$ cat config.mk
export PLATFORM = ihp-sg13g2
export DESIGN_NAME = genius_playback_ctrl_flat
export DESIGN_NICKNAME = d
export VERILOG_FILES = /design/src/rtl/genius_pkg.sv /design/src/rtl/genius_playback_ctrl_if.sv /design/src/rtl/genius_down_timer.sv /design/src/rtl/genius_playback_ctrl.sv /design/src/flat_wrapper.sv
export SDC_FILE = /design/constraint.sdc
export NUM_CORES = 1
export LEC_CHECK = 0
export BUFFER_PORTS_ARGS = -buffer_cell sg13g2_buf_4
export CAP_MARGIN = 10
export CELL_PAD_IN_SITES_DETAIL_PLACEMENT = 1
export CELL_PAD_IN_SITES_GLOBAL_PLACEMENT = 1
export CORE_UTILIZATION = 44
export CTS_BUF_LIST = sg13g2_buf_8
export DETAILED_ROUTE_END_ITERATION = 10
export GPL_TIMING_DRIVEN = 0
export PLACE_DENSITY = 0.86
export SLEW_MARGIN = 10
export SYNTH_ARGS = -nofsm -noshare
export SYNTH_HDL_FRONTEND = slang
export SYNTH_SLANG_ARGS = --single-unit
$ cat constraint.sdc
create_clock -name CLOCK -period 1.29 [get_ports CLOCK]
set_input_delay 0.129 -clock CLOCK [delete_from_list [all_inputs] [get_ports CLOCK]]
set_output_delay 0.129 -clock CLOCK [all_outputs]
set_load 0.01 [all_outputs]
$ cat src/rtl/genius_pkg.sv
// Shared definitions for the game controller, datapath and playback sequencer:
// playback state encoding, sequence depth and LED pattern width.
package genius_pkg;

    localparam int MAX_LEN = 16;
    localparam int LED_W   = 4;

    typedef enum logic [2:0] {
        ST_IDLE  = 3'd0,
        ST_FETCH = 3'd1,
        ST_LOAD  = 3'd2,
        ST_ON    = 3'd3,
        ST_OFF   = 3'd4,
        ST_FIN   = 3'd5
    } play_state_t;

endpackage

$ cat src/rtl/genius_playback_ctrl_if.sv
// Sequence memory read port between the playback sequencer (master) and the
// datapath sequence RAM (slave). Read data is valid the cycle after mem_rd.
interface genius_playback_ctrl_if #(
    parameter int AW = 4
);
    logic                          mem_rd;
    logic [AW-1:0]                 mem_addr;
    logic [genius_pkg::LED_W-1:0]  mem_data;

    modport master (output mem_rd, output mem_addr, input mem_data);
    modport slave  (input mem_rd, input mem_addr, output mem_data);
endinterface

$ cat src/rtl/genius_down_timer.sv
// Loadable down-counter; tc flags the last cycle of a loaded interval (count == 1).
// Load wins over enable, and the count stops at zero instead of wrapping.
module genius_down_timer #(
    parameter int W = 8
) (
    input  logic         clk,
    input  logic         rst,
    input  logic         load,
    input  logic [W-1:0] load_val,
    input  logic         en,
    output logic         tc
);
    logic [W-1:0] count;

    always_ff @(posedge clk) begin
        if (rst) begin
            count <= '0;
        end else if (load) begin
            count <= load_val;
        end else if (en && count != '0) begin
            count <= count - W'(1);
        end
    end

    assign tc = (count == W'(1));
endmodule

$ cat src/rtl/genius_playback_ctrl.sv
// Plays the stored colour sequence on the game LEDs, then pulses done (end_FPGA).
// Optional GENIUS_PLAYBACK_SPEEDUP_EN shortens the on-time for long sequences.
//
// state | meaning
// IDLE  | waiting for start
// FETCH | read strobe for element at index
// LOAD  | capture read data into leds, load on-time
// ON    | element lit
// OFF   | blank gap after element
// FIN   | one-cycle done pulse
module genius_playback_ctrl #(
    parameter int ON_TICKS  = 25000000,
    parameter int OFF_TICKS = 12500000,
    parameter int MAX_LEN   = genius_pkg::MAX_LEN,
    parameter int AW        = 4
) (
    input  logic                          CLOCK,
    input  logic                          reset,
    input  logic                          start,
    input  logic [4:0]                    len,
    genius_playback_ctrl_if.master        mem,
    output logic [genius_pkg::LED_W-1:0]  leds,
    output logic                          busy,
    output logic                          done
);
    import genius_pkg::*;

    localparam int TICK_MAX = (ON_TICKS > OFF_TICKS) ? ON_TICKS : OFF_TICKS;
    localparam int TW       = $clog2(TICK_MAX + 1);

    play_state_t   state, state_next;
    logic [AW-1:0] index;
    logic [4:0]    eff_len, len_sat;
    logic [TW-1:0] on_time, tmr_val;
    logic          tmr_load, tmr_tc;

    assign len_sat = (len > 5'(MAX_LEN)) ? 5'(MAX_LEN) : len;

`ifdef GENIUS_PLAYBACK_SPEEDUP_EN
    // eff_len[4:3] selects full / half / quarter on-time; never below one cycle
    logic [TW-1:0] on_shift;
    assign on_shift = TW'(ON_TICKS) >> eff_len[4:3];
    assign on_time  = (on_shift == '0) ? TW'(1) : on_shift;
`else
    assign on_time = TW'(ON_TICKS);
`endif

    genius_down_timer #(.W(TW)) u_timer (
        .clk      (CLOCK),
        .rst      (reset),
        .load     (tmr_load),
        .load_val (tmr_val),
        .en       (1'b1),
        .tc       (tmr_tc)
    );

    always_ff @(posedge CLOCK) begin
        if (reset) begin
            state <= ST_IDLE;
        end else begin
            state <= state_next;
        end
    end

    always_comb begin
        state_next = state;
        tmr_load   = 1'b0;
        tmr_val    = on_time;
        case (state)
            ST_IDLE: begin
                if (start) begin
                    state_next = (len_sat == 5'd0) ? ST_FIN : ST_FETCH;
                end
            end
            ST_FETCH: state_next = ST_LOAD;
            ST_LOAD: begin
                tmr_load   = 1'b1;
                state_next = ST_ON;
            end
            ST_ON: begin
                if (tmr_tc) begin
                    tmr_load   = 1'b1;
                    tmr_val    = TW'(OFF_TICKS);
                    state_next = ST_OFF;
                end
            end
            ST_OFF: begin
                if (tmr_tc) begin
                    state_next = (5'(index) == eff_len - 5'd1) ? ST_FIN : ST_FETCH;
                end
            end
            ST_FIN:  state_next = ST_IDLE;
            default: state_next = ST_IDLE;
        endcase
    end

    always_ff @(posedge CLOCK) begin
        if (reset) begin
            index   <= '0;
            eff_len <= '0;
            leds    <= '0;
        end else begin
            if (state == ST_IDLE && start) begin
                index   <= '0;
                eff_len <= len_sat;
            end
            if (state == ST_LOAD) begin
                leds <= mem.mem_data;
            end
            if (state == ST_ON && tmr_tc) begin
                leds <= '0;
            end
            if (state == ST_OFF && state_next == ST_FETCH) begin
                index <= index + AW'(1);
            end
        end
    end

    // index only moves on edges entering FETCH, so the address holds between reads
    assign mem.mem_rd   = (state == ST_FETCH);
    assign mem.mem_addr = index;
    assign busy         = (state != ST_IDLE);
    assign done         = (state == ST_FIN);
endmodule

$ cat src/flat_wrapper.sv
// flat-port wrapper written by rule: the top's interface ports become plain ports
module genius_playback_ctrl_flat import genius_pkg::*;
#(
    parameter int ON_TICKS  = 25000000,
    parameter int OFF_TICKS = 12500000,
    parameter int MAX_LEN   = genius_pkg::MAX_LEN,
    parameter int AW        = 4
)
  (CLOCK, reset, start, len, leds, busy, done, mem_mem_rd, mem_mem_addr, mem_mem_data);
  genius_playback_ctrl_if #(.AW(AW)) mem_i ();
  input  logic CLOCK;
  input  logic reset;
  input  logic start;
  input  logic [4:0] len;
  output logic [genius_pkg::LED_W-1:0] leds;
  output logic busy;
  output logic done;
  output wire logic [$bits(mem_i.mem_rd)-1:0] mem_mem_rd;
  output wire logic [$bits(mem_i.mem_addr)-1:0] mem_mem_addr;
  input wire logic [$bits(mem_i.mem_data)-1:0] mem_mem_data;
  assign mem_mem_rd = mem_i.mem_rd;
  assign mem_mem_addr = mem_i.mem_addr;
  assign mem_i.mem_data = mem_mem_data;
  genius_playback_ctrl #(.ON_TICKS(ON_TICKS), .OFF_TICKS(OFF_TICKS), .MAX_LEN(MAX_LEN), .AW(AW)) u_core (.CLOCK(CLOCK), .reset(reset), .start(start), .len(len), .mem(mem_i), .leds(leds), .busy(busy), .done(done));
endmodule
# --- Word-level counts from Yosys, hierarchy flattened ---
# Cells that the tools add are included.
# W data, S select, Z words.
classes:
  addsub: 3
  order_cmp: 1
  eq_ne: 8
  muxes: 15
  n_reduce_logical: 10
op_table:
  columns: ["cell", "n"]
  rows:
  - ["$mux W25", 4]
  - ["$eq A25 B1 Y1 const B", 1]
  - ["$reduce_bool A25 Y1", 1]
  - ["$sub A25 B1 Y25 const B", 1]
  - ["$mux W3", 5]
  - ["$pmux W3 S5", 1]
  - ["$mux W4", 2]
  - ["$eq A3 B1 Y1 const B", 2]
  - ["$eq A3 B2 Y1 const B", 2]
  - ["$eq A3 B3 Y1 const B", 2]
  - ["$eq A4 B5 Y1", 1]
  - ["$gt A5 B5 Y1 const B", 1]
  - ["$logic_not A5 Y1", 1]
  - ["$mux W5", 1]
  - ["$sub A5 B1 Y5 const B", 1]
  - ["$add A4 B1 Y4 const B", 1]
  - ["$reduce_bool A2 Y1", 2]
  - ["$logic_and A1 B1 Y1", 3]
  - ["$logic_not A3 Y1", 1]
  - ["$reduce_bool A3 Y1", 1]
  - ["$pmux W1 S2", 1]
  - ["$reduce_or A2 Y1", 1]
  - ["$mux W1", 1]
totals:
  register_bits: 41

# --- Depth between registers and ports, before layout ---
# Gate-level depths: netlist (run 1).
logic_depth:
  depth_word: 9
  mapped_depth: 8
  mapped_depth_nobuf: 6

# --- Modules after synthesis ---
# From an unflattened synthesis (run 1), not the netlist that was laid out.
hier_totals:
  hier_cells: 333
  area_unflattened_um2: 4998.6
by_module_without_submodules:
  columns: ["module", "n_inst", "cells_per_inst", "area_each_um2"]
  rows:
  - ["genius_down_timer", 1, 205, 3108.0]
  - ["genius_playback_ctrl", 1, 128, 1890.6]

# --- Least setup slack after synthesis (run 1) ---
# OpenSTA, ideal clock, no wires.
synth_timing:
  path_type: "register to register"
  startpoint: "register u_core.u_timer.count[4]"
  endpoint: "register u_core.u_timer.count[21]"
  arrival_ps: 1174
  required_time_ps: 1164
  setup_slack_ps: -10
  path_stages_with_launch: 7
  n_path_buf: 0
  cell_sequence: "dfrbpq_1 nor4_2 nand4_1 or4_1 nor3_2 xnor2_1 a21oi_1"
synth_via:
  elab_chain_len: 4
synth_lines:
  columns: ["element", "line_no", "text"]
  rows:
  - ["from (decl)", "genius_down_timer.sv:13", "logic [W-1:0] count;"]
  - ["from (signal assigned)", "genius_down_timer.sv:19", "count <= load_val;"]
  - ["from (signal assigned)", "genius_down_timer.sv:21", "count <= count - W'(1);"]
  - ["branches (longest 4 deep; another with $sub A25 B1 Y25)", null, null]
# Parallel ways; which one is timed is not known. The select of a mux whose other input is x is not followed.
# A chain may end at the register's enable or synchronous reset.

# --- Worst setup path after layout (run 1) ---
layout_timing:
  startpoint: "register u_core.u_timer.count[17]"
  endpoint: "register u_core.state[0]"
layout_via:
  elab_chain_len: 3
layout_lines:
  columns: ["element", "line_no", "text"]
  rows:
  - ["$eq A25 B1 Y1 (*)", "genius_down_timer.sv:25", "assign tc = (count == W'(1));"]
  - ["$mux W3 (on tied branches)", "genius_playback_ctrl.sv:88, genius_playback_ctrl.sv:81", null]
  - ["$pmux W3 S5 (*)", "genius_playback_ctrl.sv:69", "case (state)"]
  - ["to (signal assigned)", "genius_playback_ctrl.sv:61", "state <= state_next;"]
  - ["to (decl)", "genius_playback_ctrl.sv:31", "play_state_t state, state_next;"]
# Every way passes the cells marked *; elsewhere a longest branch is shown, timed or not.

==> metrics.sh, run 1 <==
YS_SEQ_ELEMENTS=41
HTREEDEPTH=3
CORE_UM2=9117
P_TOTAL_mW=5.565
SYNTH_SEQUENTIAL_AREA_RATIO_PCT=48.72
TIMING.CRITICAL_PATH.BUF_INV=3
SYNTH.CELLS.MOST_FREQUENT='dfrbpq_1 (41), a21oi_1 (36), nand2_1 (22)'
ROUTE.VIAS.TOTAL=2491
STARTING_DENSITY_OF_THE_CORE_PCT=45.21
RUN_STATUS='finished with violations'
PATH_CELLS='nor4_2, buf_1, nand3_1, nor4_2, buf_2, buf_8, nand2_2, a221oi_1, nor2_1'
DRV.MAX_CAP_VIOLATION_COUNT=0
SYNTHDOMINANTAREACELLTYPE='dfrbpq_1'
TIMING.FMAX_MHz=670.4
POWER_DENSITY_nW_PER_UM2=952.9
FINAL_LAYOUT_SIZE_SUFFIX_GT1_SHARE_PCT=29.64
TIMING.CRITICAL_PATH.SLOWEST_STAGE_CELL='dfrbpq_2'
TIMING.REG2REG.WORST_PATH_DEPTH=9
POSTLAYOUTSETUPSLACKWORST_PS=-201.6
MIN_CYCLE_TIME_LAYOUT_PS=1492
GRT_OVERFLOW=0
PLACE.GP.CONGESTION=0.5004
TAP_CELLS=0
GRT_FIRST_PASS_WIRELENGTH_MM=16.21
WORST_SLEW_MARGIN_REL_PCT=84.29
CP_MAX_FO=3
SYNTHCELLS=252
ROUTED-WL-METAL3_MM=4.322
IO_BUFFER_COUNT=21
YOSYS.AREA_SHARE.SIMPLE_PCT=29.49
SYNTH_TOP_CELLS_BY_AREA='dfrbpq_1 (49%), a21oi_1 (7.9%), nand2_1 (3.9%), nor3_1 (3.5%), nor2_1 (3.2%)'
CRITICAL_PATH.ENDPOINT_TYPE='flip-flop'
CLOCK-SKEW-FINAL_PS=7.055
RSZ0062_AT_GRT='yes'
PATH_DELAY_FAMILY='simple AND/OR/NAND/NOR gates'
INITIAL_ANTENNA_VIOLATION_COUNT=0
WIRELENGTH_MM=12.12
VIAS_IN_THE_FIRST_GLOBAL_ROUTE=2491
GLOBAL_ROUTE.USAGE.TOTAL_PCT=8.363
FINAL_CORE_UTILIZATION_PCT=64.06
WORST_IR_DROP_VDD_mV=8.994
DIE_AREA_UM2=17370
SYNTH_FF_TYPE='dfrbpq_1'
POSTCTSHOLDBUFS=0
DP_HPWL_MM=6.130
CTS_NUM_SINKS=41
POST-SYNTH-TOP-AREA-FRACTION_PCT=48.72
WORST-ENDPOINT-REQUIRED_PS=1340
WS_PATH_TYPE='reg -> reg'
FINAL_MAX_SLEW_VIOL_COUNT=0
SYNTH-XOR-AREA-SHARE_PCT=4.930
WORSTHOLDENDPOINT='u_core.eff_len[2]'
CRITICAL_PATH.MOST_COMMON_CELL='nor4_2'
SYN_AVG_CELL_AREA_UM2=16.36
ROUTE.METAL4.WL_MM=1.402
R2R_SLACK_PS=-200
IOPINCOUNT=23
PIN_COUNT_OF_THE_BIGGEST_NET_ENTERING_GLOBAL_ROUTING=9
CRIT-REG2REG-CAPTURE='u_core.state[0]'
HOLD_START='len[2]'
ROOT_BUFFER='buf_8'
FP.DIEW_UM=131.8
AVERAGE_WIRE_LENGTH_PER_CELL_AFTER_DETAIL_ROUTING_UM=31.22
FIRST_ITER_VIOLATIONS=170
CTS-BUFFERS-INSERTED=9
MUXSHAREOFSYNTHAREA_PCT=0.8803
SETUP_VIOL=36
SYNTH_CELL_TYPES=29
DOMINANT_COMBINATIONAL_CELL_FAMILY_BY_AREA_AFTER_SYNTHESIS='simple AND/OR/NAND/NOR gates'
POST-ROUTE-DRC-COUNT=0
FLOW.AREA_GROWTH_FROM_SYNTHESIS_PCT=41.68
MAX-CLOCK-PATH-BUFFERS=2
CLKLATENCYLATEPIN_PS=180
ANTENNA_CELLS_INSERTED=0
SYN_AREA_UM2=4122
MIN_PATH_TYPE='in -> reg'
CP-START-KIND='flip-flop'
CP_SLOWEST_STAGE_DELAY_PS=200
SYNTH_WARNINGS=1
WORSTREG2REGSTART='u_core.u_timer.count[17]'
CLKSLEWWORSTSETUPHOLDPATHS_PS=30
POST_DRT_VIA_CELL_RATIO=6.420
METAL2WIRELENGTH_MM=6.354
DIE_H_UM=131.8
DRT_PRE_ANTENNA_ITERS=4
AREA_FRACTION_IN_COMPOUND_GATES_AFTER_SYNTHESIS_PCT=13.56
WORSTMARGINPINSLEW_PS=394.0
FINAL-HOLD-VIOLATION-COUNT=0
PLACEMENTROWS=25
WORSTPATHARRIVAL_PS=1550
SYNTH_MOST_COMMON_CELL='dfrbpq_1'
STATIC-LEAKAGE-POWER_nW=199.0
POSTROUTEANTENNANETS=0
TIMING.HOLD.WORST_PATH_DEPTH=3
MIN_PERIOD_OVER_PERIOD_PCT=115.6
PINS_OVER_THEIR_FANOUT_LIMIT=0
CTS_TREE='built'
VIOLATIONS_IN_THE_FINAL_REPORTS='negative setup slack'
FINAL_NET_COUNT=395
-- worst reg2reg max path, stage by stage (launching register included) --
cell	delay, ps
dfrbpq_2	200
nor4_2	190
buf_1	120
nand3_1	150
nor4_2	190
buf_2	130
buf_8	80
nand2_2	50
a221oi_1	180
nor2_1	90
-- per-layer routing --
| metal | track usage [%] | up-vias | part of all wire, % |
|---|---|---|---|
| Metal5 | 0 | - | 0.29 |
| Metal3 | 11.54 | 157 | 36 |
| Metal4 | 0.5693 | 3 | 12 |
| Metal1 | - | 1165 | - |
| Metal2 | 22.88 | 1166 | 52 |
-- cell families (layout without fill, tap and decap cells) --
family	after synthesis	in the layout
simple gates	123	123
compound gates	58	58
flops	41	41
xor+xnor	14	14
buf+inv	13	109
mux	2	2
other cells	1	41
-- cell usage in the layout, fill, tap and decap left out, types with 8 or more instances in the layout --
| cell type | synthesis | layout |
|---|---|---|
| and2_1 | 12 | 12 |
| a21oi_1 | 36 | 23 |
| o21ai_1 | 14 | 14 |
| buf_8 | 0 | 18 |
| nor3_2 | 2 | 10 |
| nor2_1 | 18 | 11 |
| buf_1 | 4 | 44 |
| buf_4 | 0 | 22 |
| xor2_1 | 9 | 9 |
| inv_1 | 5 | 12 |
| a21oi_2 | 0 | 13 |
| nor3_1 | 16 | 8 |
| nor4_2 | 5 | 8 |
| dfrbpq_2 | 0 | 18 |
| dfrbpq_1 | 41 | 23 |
| nand2_1 | 22 | 20 |
| tiehi | 1 | 41 |
| buf_2 | 4 | 12 |
-- how the worst max path moves through the flow --
stage / endpoint / depth (start not counted) / slack [ps] / start
floorplan: u_core.u_timer.count[17] / 6 / 0.7 / u_core.u_timer.count[0]
global placement: u_core.u_timer.count[17] / 6 / -260 / u_core.u_timer.count[19]
detailed placement: u_core.u_timer.count[15] / 7 / -410 / u_core.u_timer.count[0]
CTS: u_core.u_timer.count[16] / 8 / -30 / u_core.u_timer.count[1]
global route: u_core.state[0] / 9 / -300 / u_core.u_timer.count[17]
finish: u_core.state[0] / 9 / -200 / u_core.u_timer.count[17]
-- where the power goes --
group	internal (mW)	switching, mW	total (mW)
clock	0.530	0.398	0.928
combinational	1.07	1.19	2.26
sequential	2.18	0.205	2.38
-- area by class of cell --
class	instances	area, um^2
fillers	595	3277
plain buffers	6	61.69
tie cells	41	297.6
flip-flops and latches	41	2041
multi-input cells	197	2219
inverters	5	27.22
repair buffers	82	943.5
clock inverters	7	38.10
clock buffers	9	212.3
-- per-stage QoR --
step / setup TNS, ps / hold slack [ps] / cells / setup WS [ps] / area [um^2]
floorplan: 0 / 234.8 / 292 / 0.7004 / 4413
detailed placement: -9011 / 304.9 / 320 / -406.9 / 4768
finish: -5464 / 141.3 / 388 / -201.6 / 5841
global route: -8620 / 122.5 / 388 / -296.0 / 5841
global placement: -5963 / 292.7 / 313 / -264.4 / 4717
CTS: -132.5 / 132.7 / 374 / -31.79 / 5492
-- state kept, by name (all words and copies together), names as in the netlist --
signal	count
u_core.u_timer.count	25
u_core.eff_len	5
u_core.leds	4
u_core.mem.mem_addr	4
u_core.state	3
-- timing repair --
item | 4_1_cts | 5_1_grt
gates cloned | 0 | 0
setup buffers | 43 | 15
pin swaps | 30 | 31
gates resized for setup | 45 | 42
setup endpoints to repair | 36 | 38
(Power assumes the default switching activity.)
==> run 2: changes to the inputs <==
- CELL_PAD_IN_SITES_DETAIL_PLACEMENT: 1 -> default
- CELL_PAD_IN_SITES_GLOBAL_PLACEMENT: 1 -> default
- CORE_UTILIZATION: 44 -> 50
- PLACE_DENSITY: 0.86 -> 0.81
==> metrics.sh, run 2 (synthesis results as in run 1) <==
WORSTMARGINPINSLEW_PS=254.3
LARGEST_REGISTER_FFS=25
GR-USAGE-METAL3_PCT=10.60
FINAL-HOLD-VIOLATION-COUNT=0
PLACEMENTROWS=23
POSTROUTEANTENNANETS=0
STARTING_DENSITY_OF_THE_CORE_PCT=52.54
TIMING.FMAX_MHz=698.5
WORST-ENDPOINT-REQUIRED_PS=1340
VIAS_IN_THE_FIRST_GLOBAL_ROUTE=2133
CLKLATENCYLATEPIN_PS=170
CTS_NUM_SINKS=41
WORST_SLEW_MARGIN_REL_PCT=89.86
DPL-INSTANCE-AREA_UM2=4768
CORE_UM2=7845
HTREEDEPTH=3
CLKSLEWWORSTSETUPHOLDPATHS_PS=30
STATIC-LEAKAGE-POWER_nW=171.9
INITIAL_ANTENNA_VIOLATION_COUNT=0
PLACE.DETAILED.INSTANCES=320
FINALINSTANCEAREA_UM2=5768
FP.DIEW_UM=125.8
NET-SWITCHING-POWER_mW=1.595
IO_BUFFER_COUNT=21
PINS_OVER_THEIR_FANOUT_LIMIT=0
FILLER_CELL_COUNT=329
GLOBAL_ROUTE.USAGE.METAL2_PCT=20.07
POSTCTSHOLDBUFS=0
POST_DRT_VIA_CELL_RATIO=5.896
WORST_IR_DROP_VDD_mV=12.83
FLOW.AREA_GROWTH_FROM_SYNTHESIS_PCT=39.92
RSZ0062_AT_GRT='yes'
P_INT_mW=3.668
DIE_AREA_UM2=15830
PART_OF_THE_TOTAL_POWER_DISSIPATED_IN_SEQUENTIAL_ELEMENTS_PCT=44.7
GRT_FIRST_PASS_WIRELENGTH_MM=13.07
ROOT_BUFFER='buf_8'
TAP_CELLS=0
WS_PATH_TYPE='reg -> reg'
COMBPWRFRAC_PCT=38.7
CP-START-KIND='flip-flop'
FINAL_CELLS=394
DP_HPWL_MM=5.431
FINAL_LAYOUT_SIZE_SUFFIX_GT1_SHARE_PCT=25.63
FIRST_ITER_VIOLATIONS=181
MIN_PATH_TYPE='in -> reg'
GLOBAL_ROUTE.USAGE.TOTAL_PCT=7.436
FINAL_MAX_SLEW_VIOL_COUNT=0
GR_PEAK_LAYER='Metal2'
SETUP_VIOL=35
WIRELENGTH_MM=9.055
PIN_COUNT_OF_THE_BIGGEST_NET_ENTERING_GLOBAL_ROUTING=9
CTS_TREE='built'
POWER.SWITCHING_FRACTION_PCT=30.31
CTS-BUFFERS-INSERTED=9
VIOLATIONS_IN_THE_FINAL_REPORTS='negative setup slack'
LARGESTREGISTERS='u_core.u_timer.count (25), u_core.eff_len (5)'
POWER.CLOCK.FRACTION_PCT=16.7
DRT_PRE_ANTENNA_ITERS=4
ROUTE.VIAS.TOTAL=2323
MOST_FREQUENT_CELLS_IN_THE_LAYOUT='buf_1 (53), tiehi (41), dfrbpq_1 (32), buf_4 (22), a21oi_1 (20)'
DIE_H_UM=125.8
WORSTPATHARRIVAL_PS=1480
POSTLAYOUTSETUPSLACKWORST_PS=-141.6
FINAL_NET_COUNT=401
LAYOUT_COMMONEST_CELL='buf_1'
CLOCK-SKEW-FINAL_PS=2.011
RUN_STATUS='finished with violations'
DRV.MAX_CAP_VIOLATION_COUNT=0
MAX-CLOCK-PATH-BUFFERS=2
POWER_DENSITY_nW_PER_UM2=912.6
MIN_PERIOD_OVER_PERIOD_PCT=111.0
CRITICAL_PATH.ENDPOINT_TYPE='flip-flop'
ANTENNA_CELLS_INSERTED=0
GRT_USE_METAL4_PCT=0.3320
REGMOSTFLOPS='u_core.u_timer.count'
GRT_OVERFLOW=0
IOPINCOUNT=23
POST-ROUTE-DRC-COUNT=0
MIN_CYCLE_TIME_LAYOUT_PS=1432
PLACE.GP.CONGESTION=0.4855
AVERAGE_WIRE_LENGTH_PER_CELL_AFTER_DETAIL_ROUTING_UM=22.98
CP_MAX_FO=4
P_TOTAL_mW=5.264
run 2: changes by cell type in the layout (fill, tap and decap cells not counted), sizes merged:
cell / change
buf: +6
run 2: final cells by class:
| type | instances | area [um^2] | area share, % |
|---|---|---|---|
| multi-input combinational | 197 | 2197 | 38.09 |
| sequential | 41 | 2025 | 35.11 |
| clock inverter | 7 | 38.10 | 0.6606 |
| inverter | 5 | 27.22 | 0.4718 |
| buffer | 6 | 61.69 | 1.070 |
| tie | 41 | 297.6 | 5.159 |
| timing repair buffer | 88 | 909.0 | 15.76 |
| clock buffer | 9 | 212.3 | 3.680 |
run 2: per-layer routing:
layer	share of wire, %	vias up	routed length [um]
Metal2	54	1049	4846
Metal5	0.055	-	5
Metal3	40	104	3599
Metal4	6.7	2	604
Metal1	-	1168	-
run 2: path summary, 6_finish.rpt:
| check | from | end | cells after the start | slack [ps] |
|---|---|---|---|---|
| hold reg to reg | u_core.u_timer.count[9] | u_core.u_timer.count[9] | 2 | 330 |
| hold / removal | len[3] | u_core.eff_len[3] | 3 | 140 |
| setup / recovery | u_core.u_timer.count[2] | u_core.u_timer.count[17] | 8 | -140 |
| setup reg to reg | u_core.u_timer.count[2] | u_core.u_timer.count[17] | 8 | -140 |
run 2: through the flow:
step / setup slack [ps] / util [%] / hold slack [ps] / setup TNS, ps
4_1_cts: -49.26 / 68.52 / 134.3 / -269.4
3_3_place_gp: -247.4 / 60.13 / 292.8 / -4703
2_1_floorplan: 0.7004 / - / 234.8 / 0
5_1_grt: -255.6 / 73.52 / 138.6 / -5993
3_5_place_dp: -396.9 / 60.78 / 303.7 / -8470
6_report: -141.6 / 73.52 / 144.5 / -2989
run 2: worst max-delay path: stages, from the launching register on:
cell	delay, ps
dfrbpq_2	200
or4_1	240
buf_8	100
nand2b_2	120
buf_4	100
or4_1	230
o21ai_1	130
and3_1	160
nor3_2	40
run 2: what timing repair did:
action | 4_1_cts | 5_1_grt
setup buffers | 37 | 28
setup endpoints to repair | 36 | 39
pin swaps | 24 | 25
resized for setup | 30 | 36
run 2: power groups by stage:
stage / Clock (mW) / Sequential, mW / Combinational, mW
after floorplan: 0 / 2.30 / 0.906
after global placement: 0 / 2.33 / 1.10
after detailed placement: 0 / 2.35 / 1.14
after CTS: 0.891 / 2.33 / 1.53
after global routing: 0.945 / 2.37 / 2.19
final: 0.877 / 2.35 / 2.04
==> run 3: changes to the inputs <==
--- a/config.mk
+++ b/config.mk
@@ -11,6 +11,5 @@
 export CTS_BUF_LIST = sg13g2_buf_8
 export DETAILED_ROUTE_END_ITERATION = 10
-export GPL_TIMING_DRIVEN = 0
-export PLACE_DENSITY = 0.81
+export PLACE_DENSITY = 0.78
 export SLEW_MARGIN = 10
 export SYNTH_ARGS = -nofsm -noshare
==> constraint.sdc (replaced) <==
create_clock -name CLOCK -period 1.64 [get_ports CLOCK]
set_input_delay 0.246 -clock CLOCK [delete_from_list [all_inputs] [get_ports CLOCK]]
set_output_delay 0.246 -clock CLOCK [all_outputs]
set_load 0.01 [all_outputs]
==> metrics.sh, run 3 (synthesis results as in run 1) <==
RUN_STATUS='finished clean'
POST-ROUTE-DRC-COUNT=0
FIRST_ITER_VIOLATIONS=91
AVERAGE_WIRE_LENGTH_PER_CELL_AFTER_DETAIL_ROUTING_UM=20.21
ANTENNA_CELLS_INSERTED=0
R2R_SLACK_PS=120
WS_PATH_TYPE='reg -> reg'
WORST_SLEW_MARGIN_REL_PCT=85.32
WORST-ENDPOINT-REQUIRED_PS=1680
CRITICAL_PATH.ENDPOINT_TYPE='flip-flop'
POSTCTSHOLDBUFS=0
TIMING.REG2REG.WORST_PATH_DEPTH=6
MULTI_INPUT_COMB_AREA_UM2=2014
FINAL_MAX_SLEW_VIOL_COUNT=0
DIE_AREA_UM2=15830
CTS_POST_SETUP_BUFFERS_INSERTED=0
PINS_OVER_THEIR_FANOUT_LIMIT=0
FP.DIEW_UM=125.8
PATH_CELLS='nor4_2, nand4_1, nor3_2, and3_1, a21oi_1, a21oi_1'
MIN_PERIOD_OVER_PERIOD_PCT=92.51
CP_MAX_FO=6
MAX-CLOCK-PATH-BUFFERS=2
PATH_DELAY_FAMILY='simple AND/OR/NAND/NOR gates'
FINAL_NET_COUNT=341
HTREEDEPTH=3
CTS_NUM_SINKS=41
LARGESTREGISTERS='u_core.u_timer.count (25), u_core.eff_len (5)'
CTSRESIZECOUNT=0
STATIC-LEAKAGE-POWER_nW=198.2
WORSTPATHARRIVAL_PS=1560
WORSTHOLDENDPOINT='u_core.state[2]'
CLKSLEWWORSTSETUPHOLDPATHS_PS=30
CRIT-REG2REG-CAPTURE='u_core.state[2]'
MOST_FREQUENT_CELLS_IN_THE_LAYOUT='dfrbpq_1 (41), tiehi (41), a21oi_1 (36), nand2_1 (22), buf_4 (22)'
CTS_TREE='built'
TAP_CELLS=0
TIMING.HOLD.WORST_PATH_DEPTH=2
HOLD_START='reset'
REGMOSTFLOPS='u_core.u_timer.count'
TIMING.CRITICAL_PATH.BUF_INV=0
DRV.MAX_CAP_VIOLATION_COUNT=0
DRT_PRE_ANTENNA_ITERS=4
MIN_PATH_TYPE='in -> reg'
STARTING_DENSITY_OF_THE_CORE_PCT=52.54
TIMING.FMAX_MHz=659.1
DPL-INSTANCE-AREA_UM2=4754
CP_SLOWEST_STAGE_DELAY_PS=330
CTS-BUFFERS-INSERTED=9
SEQ_AREA_UM2=2009
TIMING.CRITICAL_PATH.SLOWEST_STAGE_CELL='nand4_1'
GLOBAL_ROUTE.USAGE.TOTAL_PCT=6.579
MIN_CYCLE_TIME_LAYOUT_PS=1517
CP-START-KIND='flip-flop'
FINALINSTANCEAREA_UM2=5004
SETUP_VIOL=0
FILLER_CELL_COUNT=428
ROUTE.VIAS.TOTAL=1887
WIRELENGTH_MM=6.749
GRT_FIRST_PASS_WIRELENGTH_MM=11.52
CORE_UM2=7845
DP_HPWL_MM=5.256
CLOCK-SKEW-FINAL_PS=3.312
FLOW.AREA_GROWTH_FROM_SYNTHESIS_PCT=21.39
WORSTREG2REGSTART='u_core.u_timer.count[4]'
RSZ0062_AT_GRT='no'
FINAL_LAYOUT_SIZE_SUFFIX_GT1_SHARE_PCT=11.38
CRITICAL_PATH.MOST_COMMON_CELL='a21oi_1'
IOPINCOUNT=23
LARGEST_REGISTER_FFS=25
WORST_IR_DROP_VDD_mV=4.311
SETUP_TOTAL_NEGATIVE_SLACK_PS=0
INITIAL_ANTENNA_VIOLATION_COUNT=0
IO_BUFFER_COUNT=22
VIAS_IN_THE_FIRST_GLOBAL_ROUTE=1997
GRT_OVERFLOW=0
POST_DRT_VIA_CELL_RATIO=5.650
PLACEMENTROWS=23
PLACE.GP.CONGESTION=0.5022
POWER_DENSITY_nW_PER_UM2=688.0
FINAL-HOLD-VIOLATION-COUNT=0
CLKLATENCYLATEPIN_PS=170
DIE_H_UM=125.8
POSTROUTEANTENNANETS=0
FINAL_CORE_UTILIZATION_PCT=63.78
WORSTMARGINPINSLEW_PS=368.1
ROOT_BUFFER='buf_8'
PIN_COUNT_OF_THE_BIGGEST_NET_ENTERING_GLOBAL_ROUTING=9
==> run 3: worst max-delay path by stage <==
stage / startpoint / to / slack, ps / cells past startpoint
final: u_core.u_timer.count[4] / u_core.state[2] / 120 / 6
after global routing: u_core.u_timer.count[4] / u_core.u_timer.count[23] / 7 / 6
after CTS: u_core.u_timer.count[4] / u_core.state[2] / 140 / 6
after detailed placement: u_core.u_timer.count[4] / u_core.state[2] / 150 / 6
after global placement: u_core.u_timer.count[4] / u_core.u_timer.count[21] / 200 / 6
after floorplan: u_core.u_timer.count[4] / u_core.u_timer.count[21] / 340 / 6
==> run 3: worst reg2reg max path: cells and delay by family (launching register included) <==
kind,cells,stage delay (ps)
AND/OR/NAND/NOR,4,1000
flip-flops,1,230
AO/OA/AOI/OAI,2,170
==> run 3: metrics by stage <==
| step | power, mW | hold slack (ps) | instances | worst slack [ps] |
|---|---|---|---|---|
| CTS | 3.454 | 215.4 | 334 | 143.1 |
| finish | 3.443 | 223.4 | 334 | 122.9 |
| floorplan | 2.521 | 282.0 | 292 | 340.1 |
| global route | 3.653 | 214.1 | 334 | 6.502 |
| detailed placement | 2.758 | 303.0 | 318 | 154.6 |
| global placement | 2.742 | 294.9 | 318 | 200.9 |
==> run 3: final cells by class <==
class | count | area share, %
multi-input combinational | 197 | 40.25
tie | 41 | 5.946
clock buffer | 9 | 4.242
inverter | 5 | 0.5439
clock inverter | 7 | 0.7614
timing repair buffer | 34 | 8.122
sequential | 41 | 40.14
==> run 3: power by group <==
part / internal [mW] / switching [mW] / total [mW]
Sequential: 1.68 / 0.155 / 1.84
Combinational: 0.414 / 0.512 / 0.926
Clock: 0.416 / 0.264 / 0.680
Total: 2.51 / 0.931 / 3.44
==> run 3: routing by layer <==
layer   wire length (um)  vias to the layer above  part of all wire, %  track usage, %
Metal4               111                        0                  1.6               0
Metal3              3201                       14                   47           10.92
Metal2              3436                      825                   51           16.00
Metal5                 0                        -                    0               0
Metal1                 -                     1048                    -               -
